<file path="src/rtl/sd_cmd_shift_engine.sv">
// Bidirectional MSB-first shift engine for the SD CMD line with start-bit detect and RX timeout.
// Optional CRC7 insertion/check when SD_CMD_CRC7_EN is defined.
module sd_cmd_shift_engine #(
    parameter int unsigned WIDTH   = 48,
    parameter int unsigned CNT_W   = 6,
    parameter int unsigned TIMEOUT = 64,
    parameter int unsigned TO_W    = 8
) (
    input  logic             iClock_SD,
    input  logic             iReset,
    input  logic             iEnable,
    input  logic             iStart,
    input  logic             iMode,
    input  logic [WIDTH-1:0] iParallel,
    input  logic             iSerial,
    output logic             oSerial,
    output logic             oSerialOe,
    output logic [WIDTH-1:0] oParallel,
    output logic             oBusy,
    output logic             oComplete,
    output logic             oTimeout,
    output logic             oCrcErr
);

    typedef enum logic [1:0] {IDLE, TX_SHIFT, RX_WAIT, RX_SHIFT} state_t;

    state_t           state;
    logic [WIDTH-1:0] frame;
    logic [CNT_W-1:0] cnt;
    logic [TO_W-1:0]  to_cnt;
    logic [CNT_W-1:0] idx;
    logic [TO_W-1:0]  to_next;

    // Bit position handled on the current edge: cnt counts bits already on the line / captured.
    assign idx     = CNT_W'(WIDTH - 1) - cnt;
    assign to_next = to_cnt + TO_W'(1);

`ifdef SD_CMD_CRC7_EN
    logic [6:0] crc;
    logic       crc_err;

    // Serial CRC7, polynomial x^7 + x^3 + 1.
    function automatic logic [6:0] crc7_step(input logic [6:0] c, input logic b);
        logic fb;
        fb = c[6] ^ b;
        return {c[5:3], c[2] ^ fb, c[1:0], fb};
    endfunction

    assign oCrcErr = crc_err;
`else
    assign oCrcErr = 1'b0;
`endif

    always_ff @(posedge iClock_SD) begin
        if (!iReset) begin
            state     <= IDLE;
            frame     <= '0;
            cnt       <= '0;
            to_cnt    <= '0;
            oSerial   <= 1'b1;
            oSerialOe <= 1'b0;
            oParallel <= '0;
            oBusy     <= 1'b0;
            oComplete <= 1'b0;
            oTimeout  <= 1'b0;
`ifdef SD_CMD_CRC7_EN
            crc       <= '0;
            crc_err   <= 1'b0;
`endif
        end else if (iEnable) begin
            oComplete <= 1'b0;
            oTimeout  <= 1'b0;
`ifdef SD_CMD_CRC7_EN
            crc_err   <= 1'b0;
`endif
            case (state)
                IDLE: begin
                    if (iStart && !iMode) begin
                        frame     <= iParallel;
                        oSerial   <= iParallel[WIDTH-1];
                        oSerialOe <= 1'b1;
                        oBusy     <= 1'b1;
                        cnt       <= CNT_W'(1);
`ifdef SD_CMD_CRC7_EN
                        crc       <= crc7_step(7'd0, iParallel[WIDTH-1]);
`endif
                        state     <= TX_SHIFT;
                    end else if (iStart && iMode) begin
                        oBusy  <= 1'b1;
                        to_cnt <= '0;
                        state  <= RX_WAIT;
                    end
                end

                TX_SHIFT: begin
                    if (cnt == CNT_W'(WIDTH)) begin
                        oSerial   <= 1'b1;
                        oSerialOe <= 1'b0;
                        oBusy     <= 1'b0;
                        oComplete <= 1'b1;
                        cnt       <= '0;
                        state     <= IDLE;
                    end else begin
`ifdef SD_CMD_CRC7_EN
                        // Bits 7..1 carry the CRC computed over the header bits.
                        if (idx >= CNT_W'(8)) begin
                            oSerial <= frame[idx];
                            crc     <= crc7_step(crc, frame[idx]);
                        end else if (idx != '0) begin
                            oSerial <= crc[3'(idx - CNT_W'(1))];
                        end else begin
                            oSerial <= frame[0];
                        end
`else
                        oSerial <= frame[idx];
`endif
                        cnt <= cnt + CNT_W'(1);
                    end
                end

                RX_WAIT: begin
                    if (!iSerial) begin
                        frame[WIDTH-1] <= 1'b0;
                        cnt            <= CNT_W'(1);
`ifdef SD_CMD_CRC7_EN
                        crc            <= crc7_step(7'd0, 1'b0);
`endif
                        state          <= RX_SHIFT;
                    end else begin
                        to_cnt <= to_next;
                        if (TIMEOUT != 0 && to_next == TO_W'(TIMEOUT)) begin
                            oTimeout <= 1'b1;
                            oBusy    <= 1'b0;
                            state    <= IDLE;
                        end
                    end
                end

                RX_SHIFT: begin
                    if (cnt == CNT_W'(WIDTH - 1)) begin
                        oParallel <= {frame[WIDTH-1:1], iSerial};
                        oComplete <= 1'b1;
                        oBusy     <= 1'b0;
                        cnt       <= '0;
`ifdef SD_CMD_CRC7_EN
                        crc_err   <= (frame[7:1] != crc);
`endif
                        state     <= IDLE;
                    end else begin
                        frame[idx] <= iSerial;
`ifdef SD_CMD_CRC7_EN
                        if (idx >= CNT_W'(8)) crc <= crc7_step(crc, iSerial);
`endif
                        cnt <= cnt + CNT_W'(1);
                    end
                end

                default: state <= IDLE;
            endcase
        end
    end

endmodule

</file>
<file path="config.mk">
export PLATFORM = ihp-sg13g2
export DESIGN_NAME = sd_cmd_shift_engine
export DESIGN_NICKNAME = d
export VERILOG_FILES = /design/src/rtl/sd_cmd_shift_engine.sv
export SDC_FILE = /design/constraint.sdc
export NUM_CORES = 1
export LEC_CHECK = 0
export BUFFER_PORTS_ARGS = -buffer_cell sg13g2_buf_1
export CAP_MARGIN = 20
export CORE_ASPECT_RATIO = 1.2
export CORE_MARGIN = 20
export CORE_UTILIZATION = 40
export CTS_CLUSTER_SIZE = 6
export DETAILED_ROUTE_END_ITERATION = 10
export MAX_ROUTING_LAYER = Metal4
export PLACE_DENSITY_LB_ADDON = 0.1
export SYNTH_ARGS = -nofsm -noshare
export SYNTH_HDL_FRONTEND = slang
export SYNTH_SLANG_ARGS = --single-unit
</file>
<file path="constraint.sdc">
create_clock -name iClock_SD -period 1.25 [get_ports iClock_SD]
set_clock_uncertainty 0.15 [all_clocks]
set_input_delay 0.3125 -clock iClock_SD [delete_from_list [all_inputs] [get_ports iClock_SD]]
set_output_delay 0.3125 -clock iClock_SD [all_outputs]
set_load 0.05 [all_outputs]
</file>
==> Word level (Yosys, flattened, before mapping) <==
Index checks and enable logic that the tools add are counted.
{ "totals": {"output_inout_bits": 54, "inputBits": 54, "ff_bits": 117, "word_cells": 95} }
{ "op_classes": {"magnitude_cmp": 2, "eq_ne": 17, "n_addsub": 3, "n_reduce_logical": 18, "n_mux": 44} }
{ "op_table": {"columns": ["cell", "count"], "rows": [
  ["$mux W48", 2],
  ["$pmux W47 S2", 1],
  ["$bwmux W48", 1],
  ["$mux W6", 4],
  ["$mux W8", 3],
  ["$pmux W6 S4", 1],
  ["$ne A2 B2 Y1 const B", 9],
  ["$mux W1", 17],
  ["$pmux W8 S2", 1],
  ["$reduce_and A5 Y1", 3],
  ["$eq A6 B6 Y1 const B", 2],
  ["$mux W2", 6],
  ["$reduce_and A3 Y1", 3],
  ["$add A8 B1 Y8 const B", 1],
  ["$eq A8 B7 Y1 const B", 1],
  ["$pmux W2 S4", 1],
  ["$reduce_and A4 Y1", 2],
  ["$lt A6 B7 Y1 const B", 1],
  ["$add A6 B1 Y6 const B", 1],
  ["$bmux W1 S6", 1],
  ["$demux W1 S6", 1],
  ["$ge A6 B1 Y1 const B", 1],
  ["$ne A3 B3 Y1 const B", 2],
  ["$pmux W1 S2", 3],
  ["11 further kinds", 16]
]} }

==> Logic depth before layout (Yosys ltp) <==
Gate-level depths: netlist of the first run.
{ "logic_depth": {"word_depth": 8, "mapped_depth": 10, "mapped_depth_nobuf": 6} }

==> Worst setup path after synthesis of the first run <==
No wires, ideal clock.
{ "synth_timing": {"kind": "input port to flip-flop", "start": "input port iEnable", "end": "register oParallel[0]", "required_time_ns": 0.974, "arrival_time_ns": 1.066, "setup_time_ns": 0.126, "n_path_buf": 4, "setup_slack_ns": -0.092, "stages": 8, "path_cell_list": "buf_1 -> inv_1 -> nor4_2 -> buf_2 -> buf_8 -> buf_8 -> nand2_1 -> a21oi_1"} }
{ "synth_via": {"elab_chain_cells": 1} }
{ "synth_rtl": {"columns": ["element", "line", "rtl"], "rows": [
  ["from (decl)", "11", "input logic iEnable,"],
  ["$reduce_and A3 Y1 (no source line)", null, null],
  ["to (signal assigned)", "141", "oParallel <= {frame[WIDTH-1:1], iSerial};"],
  ["to (decl)", "18", "output logic [WIDTH-1:0] oParallel,"]
]} }
No other way between the ends.
A chain may end at the register's enable or synchronous reset.

==> Worst setup path in the final report of the first run <==
{ "layout_timing": {"start": "register cnt[3]", "end": "register frame[28]"} }
{ "layout_via": {"elab_chain_cells": 8} }
{ "layout_rtl": {"columns": ["element", "line", "rtl"], "rows": [
  ["from (decl)", "29", "logic [CNT_W-1:0] cnt;"],
  ["from (signal assigned)", "117", "cnt <= cnt + CNT_W'(1);"],
  ["from (signal assigned)", "154", "cnt <= cnt + CNT_W'(1);"],
  ["$sub A6 B6 Y6", "35", "assign idx = CNT_W'(WIDTH - 1) - cnt;"],
  ["$lt A6 B7 Y1 (not written as such) / $ge A6 B1 Y1 (equally long branches)", "150", "frame[idx] <= iSerial;"],
  ["$logic_and A1 B1 Y1 (not written as such)", "150", null],
  ["$mux W1 (not written as such)", "150", null],
  ["$demux W1 S6", "150", null],
  ["$bwmux W48", "150", null],
  ["$mux W48", "140", "if (cnt == CNT_W'(WIDTH - 1)) begin"],
  ["$pmux W47 S2", "76", "case (state)"],
  ["to (signal assigned)", "79", "frame <= iParallel;"],
  ["to (signal, indexed assignment)", "150", null],
  ["to (decl)", "28", "logic [WIDTH-1:0] frame;"]
]} }
Several ways; a longest one is shown, not always the timed one. The select of a mux whose other input is x is not followed.

==> out/qor.yml, run 1 <==
run_status:
  outcome: "finished with violations"
  violations: "fanout limit, setup timing"
yosys:
  yosysWarnings: 1
  synth.avg_cell_area_um2: 15.00
  syn_area_um2: 12690
  synthCells: 846
  seq_area_frac_synth_pct: 45.16
  ys.flop_type: "dfrbpq_1"
  synth_cell_type_count: 36
  ys_ff_latch: 117
cells_and_area:
  area_growth_pct: 53.49
  drive_above_1_share_pct: 28.28
  final_util_pct: 63.54
  final_cell_area_um2: 19480
  layout_common_cells: "buf_1 (210), tiehi (117), dfrbpq_1 (110)"
  fillers: 1622
  antenna_cells: 0
  final_common_cell: "buf_1"
  final_nets: 1350
sta:
  setup_viol: 104
  rsz0062_at_grt: "true"
  period_share_pct: 118.3
  worst_slew_pin_slew_ns: 0.2330
  setup_ws_ns: -0.2292
  fmax_ghz: 0.6761
  hold_viol_final: 0
  holdWs_ns: 0.05485
  min_period_ns: 1.479
  finalSetupTns_ns: -14.13
  drv_slew: 0
  drv_fanout: 1
  slew_headroom_pct: 90.71
power_and_ir_drop:
  power_density_nw_per_um2: 581.2
  sequentialPowerShare_pct: 46.4
  power_leakage_uw: 0.8535
  p_comb_share_pct: 6.7
  clkPwrFrac_pct: 46.9
  internal_power_uw: 9362
  switching_share_pct: 17.32
  ir_drop_mv: 16.18
  net-switching-power_uw: 1962
grt:
  antenna_found_initial: 0
  grt_overflow: 0
  grt_pass1_wl_um: 48380
  grt_usage_pct: 12.29
  grt_pass1_vias: 7410
  grt_max_degree: 17
run:
  cap_violations: 0
clock_tree:
  cts.sinks: 117
  clkSlewWorstSetupHoldPaths_ns: 0.02
  cts_buffer_depth: 3
  clkLatencyLatePin_ns: 0.38
  cts_root_buf: "buf_8"
  cts_tree: "built"
  cts.htree.levels: 5
  cts_buffers: 49
worst_setup_path:
  worst-r2r-setup-slack_ns: -0.23
  required_ns: 1.35
  max_stage_delay_ns: 0.20
  path_class: "register to register"
  crit_family: "buffers and inverters"
  rr_endpoint: "frame[28]"
  path_cells: "nand3b_1, buf_1, o21ai_1, a21oi_2, buf_8, buf_8, buf_16, buf_16, nand2_1, nor2_1, nor3_2"
  critPathBufInv: 5
  worstReg2RegStart: "cnt[3]"
  crit_arrival_ns: 1.58
  cp-end-kind: "register"
  critPathMaxFanout: 8
  startpoint_type: "register"
  rr_worst_depth: 11
  crit_cells: 11
  slowest_stage: "dfrbpq_2"
die:
  die_height_um: 235.1
  n_tap_cell: 0
  io_pins: 108
  dieArea_um2: 47640
  die_x_um: 202.6
  start_util_pct: 41.40
  fp.coreArea_um2: 30660
  rows: 50
placed_design:
  place_area_um2: 15820
  numPortBuffers: 106
  place_congestion: 0.6572
  hpwl_um: 24530
  place_ws_ns: -0.2602
hold_path:
  hold_depth: 5
  min_from: "iParallel[36]"
  min_to: "frame[36]"
  hold_path.class: "primary input to register"
routing:
  routed_via_density: 5.458
  wirelength_um: 32250
  ant_nets: 0
  wire_per_inst_um: 24.71
  drcViolationCount: 0
  drt_iter0_markers: 432
  firstDrtPassIters: 5
  vias: 7123
==> worst reg2reg max path: cells and delay by family, from the launching register on <==
family	cells	stage delay [ns]
AO/OA/AOI/OAI	2	0.27
flip-flops	1	0.20
AND/OR/NAND/NOR	4	0.30
buffers and inverters	5	0.46
==> stage by stage <==
step	cells	total power, µW
CTS	1286	11290
global placement	1216	5903
finish	1305	11320
floorplan	962	5644
global route	1305	11700
detailed placement	1216	5906
==> what timing repair did <==
action / 4_1_cts / 5_1_grt
hold endpoints to repair: 0 / 3
setup buffers: 11 / 16
setup endpoints to repair: 133 / 150
hold buffers: 0 / 3
pin swaps: 35 / 63
resized for setup: 96 / 220
==> layout make-up <==
type / instances / area, µm² / share of cell area [%]
Clock buffer: 49 / 1504 / 7.720
Timing Repair Buffer: 364 / 4520 / 23.20
Clock inverter: 11 / 59.88 / 0.3073
Sequential cell: 117 / 5744 / 29.48
Inverter: 8 / 52.62 / 0.2701
Multi-Input combinational cell: 638 / 6746 / 34.62
Tie cell: 118 / 856.4 / 4.396
==> layer usage <==
layer | wire length (µm) | share of wire (%) | GRT usage, % | vias up
Metal1 | - | - | - | 3761
Metal2 | 17010 | 53 | 21.82 | 3196
Metal3 | 14250 | 44 | 14.39 | 166
Metal4 | 992 | 3.1 | 0 | 0
Metal5 | 0 | 0 | - | -
==> sequential cells by signal, summed over array words and instances (netlist names) <==
name and count:
cnt 6, frame 48, oBusy 1, oComplete 1
oParallel 48, oSerial 1, oSerialOe 1, oTimeout 1
state 2, to_cnt 8
==> logic make-up (layout without fill, tap and decap cells) <==
logic type	after synthesis	count (layout)	share of synthesized area (%)
AOI/OAI and AO/OA	213	213	15.68
xor gates and xnor gates	10	10	1.144
buffers and inverters	89	432	7.261
DFF	117	117	45.16
muxes	28	28	5.260
other	2	118	0.1144
and+or+nand+nor	387	387	25.39
==> worst max-delay path by stage <==
stage,from,endpoint,slack (ns)
2_1_floorplan,iStart,frame[10],-0.04
3_3_place_gp,cnt[1],frame[26],-0.22
3_5_place_dp,iStart,frame[31],-0.26
4_1_cts,cnt[2],frame[28],-0.15
5_1_grt,cnt[4],frame[11],-0.21
6_report,cnt[3],frame[28],-0.23
==> Yosys cell counts (5+ instances only) <==
master      n  area [µm²]
a21o_1      5       63.50
a21oi_1   103       934.4
a22oi_1     7       75.94
and2_1     22       199.6
and3_1     10       127.0
buf_1      33       239.5
buf_2      28       254.0
buf_4      10       145.2
buf_8      10       235.9
dfrbpq_1  117        5732
inv_1       6       32.66
mux2_1     20       362.9
mux4_1      8       304.8
nand2_1   157        1139
nand2b_1   61       553.4
nand3_1    12       108.9
nand4_1     7       76.20
nor2_1     59       428.2
nor2b_1     5       45.36
nor3_1     33       299.4
o21ai_1    93       843.7
or2_1       7       63.50
xnor2_1     6       87.09
==> power by group through the flow <==
stage	Sequential (µW)	Combinational, µW	Clock, µW
floorplan	5280	367	0
global placement	5290	616	0
detailed placement	5290	620	0
CTS	5250	679	5360
global route	5260	833	5610
finish	5250	759	5310
No activity file was read; power rests on OpenSTA's default activity.
==> inputs of run 2 (changes only) <==
- clock period: 1.25 -> 1.67 ns (I/O delays scaled with it)
==> run 2 against run 1 <==
Effect of this change: the run ends with fanout limit unresolved; hold slack improved by 0.088 ns; first-iteration DRC count decreased by 45%; sequential share of layout area rose by 5.8 points; flip-flop and latch count unchanged; critical path type unchanged; largest cell class unchanged; largest power group unchanged.
==> out/qor.yml, run 2 (same netlist as run 1, synthesis figures left out) <==
run_status:
  outcome: "finished with violations"
  violations: "fanout limit"
die:
  io_pins: 108  # unchanged
  die_x_um: 202.6  # unchanged
  start_util_pct: 41.40  # unchanged
  rows: 50  # unchanged
  die_height_um: 235.1  # unchanged
  n_tap_cell: 0  # unchanged
  fp.coreArea_um2: 30660  # unchanged
  dieArea_um2: 47640  # unchanged
worst_setup_path:
  path_class: "register to register"
  required_ns: 1.76  # +0.41 ns
  max_stage_delay_ns: 0.28  # +0.08 ns
  cp-end-kind: "register"
  slowest_stage: "dfrbpq_1"
  startpoint_type: "register"
  critPathMaxFanout: 8  # unchanged
  crit_arrival_ns: 1.68  # +0.10 ns
  path_cells: "nand3b_1, o21ai_1, buf_2, a21oi_2, buf_8, buf_2, buf_2, nand2_1, nor2_1, nor3_1"
  crit_top_cell: "buf_2"
sta:
  worst_slew_pin_slew_ns: 0.2394  # +0.006397 ns
  min_period_ns: 1.590  # +0.1107 ns
  slew_headroom_pct: 90.45  # -0.26 points
  hold_viol_final: 0  # unchanged
  period_share_pct: 95.20  # -23 points
  fmax_ghz: 0.6290  # -7.0%
  drv_slew: 0  # unchanged
  drv_fanout: 1  # unchanged
  finalSetupTns_ns: 0  # +14.13 ns
  setup_viol: 0  # -100%
routing:
  drt_iter0_markers: 238  # -45%
  wirelength_um: 29840  # -7.5%
  wire_per_inst_um: 25.33  # +2.5%
  ant_nets: 0  # unchanged
  drcViolationCount: 0  # unchanged
  firstDrtPassIters: 5  # unchanged
  routed_via_density: 5.542  # +1.5%
  vias: 6529  # -8.3%
power_and_ir_drop:
  p_comb_share_pct: 4.9  # -1.8 points
  power.total_uw: 8334  # -26%
  ir_drop_mv: 7.960  # -51%
  sequentialPowerShare_pct: 47.2  # +0.8 points
  switching_share_pct: 17.12  # -0.20 points
  power_density_nw_per_um2: 512.9  # -12%
  power_leakage_uw: 0.9714  # +14%
  clkPwrFrac_pct: 47.9  # +1.0 points
  net-switching-power_uw: 1427  # -27%
  internal_power_uw: 6906  # -26%
cells_and_area:
  reg.largest.list: "frame (48), oParallel (48), to_cnt (8)"
  final_common_cell: "buf_1"
  fillers: 1843  # +14%
  area_growth_pct: 28.00
  drive_above_1_share_pct: 8.744  # -20 points
  final_nets: 1223  # -9.4%
  layout_common_cells: "buf_1 (192), nand2_1 (157), tiehi (117)"
  antenna_cells: 0  # unchanged
grt:
  grt_overflow: 0  # unchanged
  grt_pass1_wl_um: 45860  # -5.2%
  grt_pass1_vias: 6768  # -8.7%
  grt_max_degree: 17  # unchanged
  grt_usage_pct: 11.77  # -0.52 points
  antenna_found_initial: 0  # unchanged
clock_tree:
  cts_root_buf: "buf_8"
  cts.htree.levels: 5  # unchanged
  cts.sinks: 117  # unchanged
  clkSlewWorstSetupHoldPaths_ns: 0.02  # about the same
  cts_tree: "built"
  cts_buffer_depth: 3  # unchanged
  clkLatencyLatePin_ns: 0.38  # about the same
  cts_buffers: 49  # unchanged
placed_design:
  hpwl_um: 23480  # -4.3%
  numPortBuffers: 106  # unchanged
  place_congestion: 0.6668  # +1.5%
hold_path:
  hold_path.class: "register to register"
run:
  cap_violations: 0  # unchanged
-- run 2: final cells by class --
cell class | instances | area, µm² | share of cell area [%]
Timing Repair Buffer | 237 | 2014 | 12.40
Clock inverter | 11 | 59.88 | 0.3685
Sequential cell | 117 | 5734 | 35.29
Clock buffer | 49 | 1504 | 9.257
Inverter | 8 | 47.17 | 0.2903
Multi-Input combinational cell | 638 | 6033 | 37.13
Tie cell | 118 | 856.4 | 5.271
-- run 2: final timing paths --
kind / startpoint / endpoint / slack (ns) / cells after the start
setup / recovery: cnt[3] / frame[36] / 0.08 / 10
hold / removal: oComplete / oComplete / 0.14 / 2
setup reg to reg: cnt[3] / frame[36] / 0.08 / 10
hold reg to reg: oComplete / oComplete / 0.14 / 2
-- run 2: routing by layer --
layer	vias up	wire [µm]	global-route usage (%)
Metal5	-	0	-
Metal4	0	619	0.1690
Metal3	87	13590	13.70
Metal2	2943	15630	20.85
Metal1	3499	-	-
-- run 2: power by group through the flow --
| stage | registers (µW) | clock network, µW | logic [µW] |
|---|---|---|---|
| floorplan | 3950 | 0 | 270 |
| global placement | 3970 | 0 | 396 |
| detailed placement | 3970 | 0 | 398 |
| CTS | 3940 | 4030 | 399 |
| global route | 3940 | 4180 | 454 |
| finish | 3940 | 3990 | 405 |
-- run 2: worst max-delay path, delay by kind of cell (launching register included) --
family	cells	cell delay, ns
flops	1	0.28
compound gates	2	0.20
simple gates	4	0.37
buf+inv	4	0.46
-- run 2: what timing repair did --
action | 4_1_cts | 5_1_grt
endpoints found under the setup margin | 0 | 46
gates resized for setup | 0 | 6
hold buffers | 0 | 0
setup buffers | 0 | 5
-- run 2: stage by stage --
stage               cells  setup slack, ns  hold WS (ns)  utilization [%]  instance area (µm²)
floorplan             962           0.2225        0.1286                -                13540
global placement     1113         -0.01092        0.1385            47.66                14620
finish               1178          0.08010        0.1425            52.99                16250
detailed placement   1113          0.02008        0.1413            47.66                14620
global route         1178        -0.007398        0.1250            52.99                16250
CTS                  1173          0.03187        0.1286            52.76                16180
==> inputs of run 3 (changes only) <==
- PLACE_DENSITY_LB_ADDON: 0.1 -> not set
==> run 3 against run 2 <==
Effect of this change: the flow still finishes with violations (fanout limit); utilization up 0.34 points; non-clock buffer count up 13; clock-buffer cell count unchanged; sequential share of layout area down 0.19 points; first-iteration DRC count up 27%; global-route usage down 0.23 points; hold slack worse by 0.0042 ns; largest power group unchanged; combinational power up 1%.
==> out/qor.yml, run 3 (same netlist as run 1, synthesis figures left out) <==
sta:
  setup_viol: 0  # unchanged
  period_share_pct: 93.82  # -1.4 points
  drv_fanout: 1  # unchanged
  slew_headroom_pct: 89.52  # -0.93 points
  worst_slew_pin_slew_ns: 0.2628  # +0.02333 ns
  holdWs_ns: 0.1383  # -0.004192 ns
  drv_slew: 0  # unchanged
  hold_viol_final: 0  # unchanged
  min_period_ns: 1.567  # -0.02310 ns
  fmax_ghz: 0.6382  # +1.5%
grt:
  grt_usage_pct: 11.54  # -0.23 points
  grt_use_metal3_pct: 13.19  # -0.51 points
  grt_max_degree: 17  # unchanged
  antenna_found_initial: 0  # unchanged
  grt_pass1_wl_um: 44910  # -2.1%
  top_usage_layer: "Metal2"
  grt_overflow: 0  # unchanged
  grt_pass1_vias: 6741  # -0.40%
  gr-usage-metal4_pct: 0  # -0.17 points
  metal2_usage_pct: 20.92  # +0.075 points
worst_setup_path:
  cp-end-kind: "register"
  crit_path_end: "frame[39]"
  required_ns: 1.75  # about the same
  critPathLaunch: "cnt[0]"
  worstReg2RegStart: "cnt[0]"
  path_class: "register to register"
  worst-r2r-setup-slack_ns: 0.10  # +0.02 ns
  rr_endpoint: "frame[39]"
  critPathMaxFanout: 8  # unchanged
  rr_worst_depth: 10  # unchanged
  startpoint_type: "register"
  crit_arrival_ns: 1.65  # -0.03 ns
cells_and_area:
  antenna_cells: 0  # unchanged
  final_cell_area_um2: 16350  # +0.64%
  final_common_cell: "buf_1"
  area_growth_pct: 28.82
  regArea_um2: 5739  # about the same
  multiInputGateArea_um2: 6033  # unchanged
  reg.largest.list: "frame (48), oParallel (48), to_cnt (8)"
  final_util_pct: 53.33  # +0.34 points
  layout_common_cells: "buf_1 (211), nand2_1 (156), tiehi (117)"
  final_nets: 1236  # +1.1%
  drive_above_1_share_pct: 8.480  # -0.26 points
  fillers: 1817  # -1.4%
  final_cell_count_no_fill: 1191  # +1.1%
routing:
  firstDrtPassIters: 4  # -1
  routed_via_density: 5.574  # +0.57%
  vias: 6639  # +1.7%
  drt_iter0_markers: 303  # +27%
  drcViolationCount: 0  # unchanged
  ant_nets: 0  # unchanged
  wirelength_um: 29430  # -1.4%
  wire_per_inst_um: 24.71  # -2.4%
placed_design:
  numPortBuffers: 106  # unchanged
  place_congestion: 0.6577  # -1.4%
  place_area_um2: 14750  # +0.89%
  dp_cells: 1129  # +1.4%
  hpwl_um: 23340  # -0.63%
die:
  dieArea_um2: 47640  # unchanged
  n_tap_cell: 0  # unchanged
  start_util_pct: 41.40  # unchanged
  die_x_um: 202.6  # unchanged
  rows: 50  # unchanged
  die_height_um: 235.1  # unchanged
  fp.coreArea_um2: 30660  # unchanged
  io_pins: 108  # unchanged
clock_tree:
  cts_hold_buf: 0  # unchanged
  cts_buffer_depth: 3  # unchanged
  cts.htree.levels: 5  # unchanged
  clkLatencyLatePin_ns: 0.38  # about the same
  cts.sinks: 117  # unchanged
  clkSlewWorstSetupHoldPaths_ns: 0.03  # about the same
  cts_tree: "built"
  cts_root_buf: "buf_8"
  cts_buffers: 49  # unchanged
power_and_ir_drop:
  power.total_uw: 8315  # -0.23%
  power_leakage_uw: 0.9729  # +0.15%
  power_density_nw_per_um2: 508.5  # -0.86%
  ir_drop_mv: 11.02  # +38%
run_status:
  violations: "fanout limit"
  outcome: "finished with violations"
hold_path:
  hold_path.class: "register to register"
  hold_depth: 2  # unchanged
run:
  cap_violations: 0  # unchanged
## run 3: cell count changes in the layout (fill, tap and decap cells not counted), moves of 3 or more
cell	change
dfrbpq_1	-3
buf_2	-7
buf_1	+19
dfrbpq_2	+3
## run 3: power by group
part           switching (µW)  internal [µW]  total [µW]
clock network            1110           2850        3970
logic                     245            167         411
registers                45.7           3890        3930
total                    1400           6910        8310
## run 3: how the worst min path moves through the flow
stage                       start        end  slack (ns)
detailed placement      oComplete  oComplete        0.14
global route         iParallel[0]   frame[0]        0.13
floorplan               frame[33]  frame[33]        0.13
CTS                 iParallel[25]  frame[25]        0.13
finish                  oComplete  oComplete        0.14
global placement        oComplete  oComplete        0.14
## run 3: timing repair
item                                    CTS  global route
pin swaps                                 1             2
endpoints found under the setup margin   13            68
setup buffers                             1             1
resized for setup                         0             8
## run 3: final cells by class
type / count / area share [%]
multi-input combinational: 638 / 36.90
sequential: 117 / 35.10
timing repair buffer: 250 / 12.92
clock buffer: 49 / 9.199
tie: 118 / 5.237
clock inverter: 11 / 0.3662
inverter: 8 / 0.2885
## run 3: worst max-delay path, stage by stage (launching register included)
cell and delay (ns):
dfrbpq_2 0.23, nand3_1 0.14, o21ai_1 0.13, buf_2 0.12, a21oi_2 0.10, buf_8 0.10
buf_1 0.13, buf_1 0.14, nand2_1 0.05, nor2_1 0.04, nor3_1 0.09
## run 3: routing by layer
| layer | vias to the layer above | share of wire (%) | routed length (µm) |
|---|---|---|---|
| Metal1 | 3531 | - | - |
| Metal2 | 2932 | 51 | 15150 |
| Metal3 | 176 | 45 | 13120 |
| Metal4 | 0 | 4.0 | 1163 |
| Metal5 | - | 0 | 0 |
## run 3: through the flow
step	setup TNS, ns	setup WS [ns]
finish	0	0.1032
global route	-0.002208	-0.002208
CTS	0	0.02904
detailed placement	-2.723	-0.2077
global placement	-0.5010	-0.04254
floorplan	0	0.2225
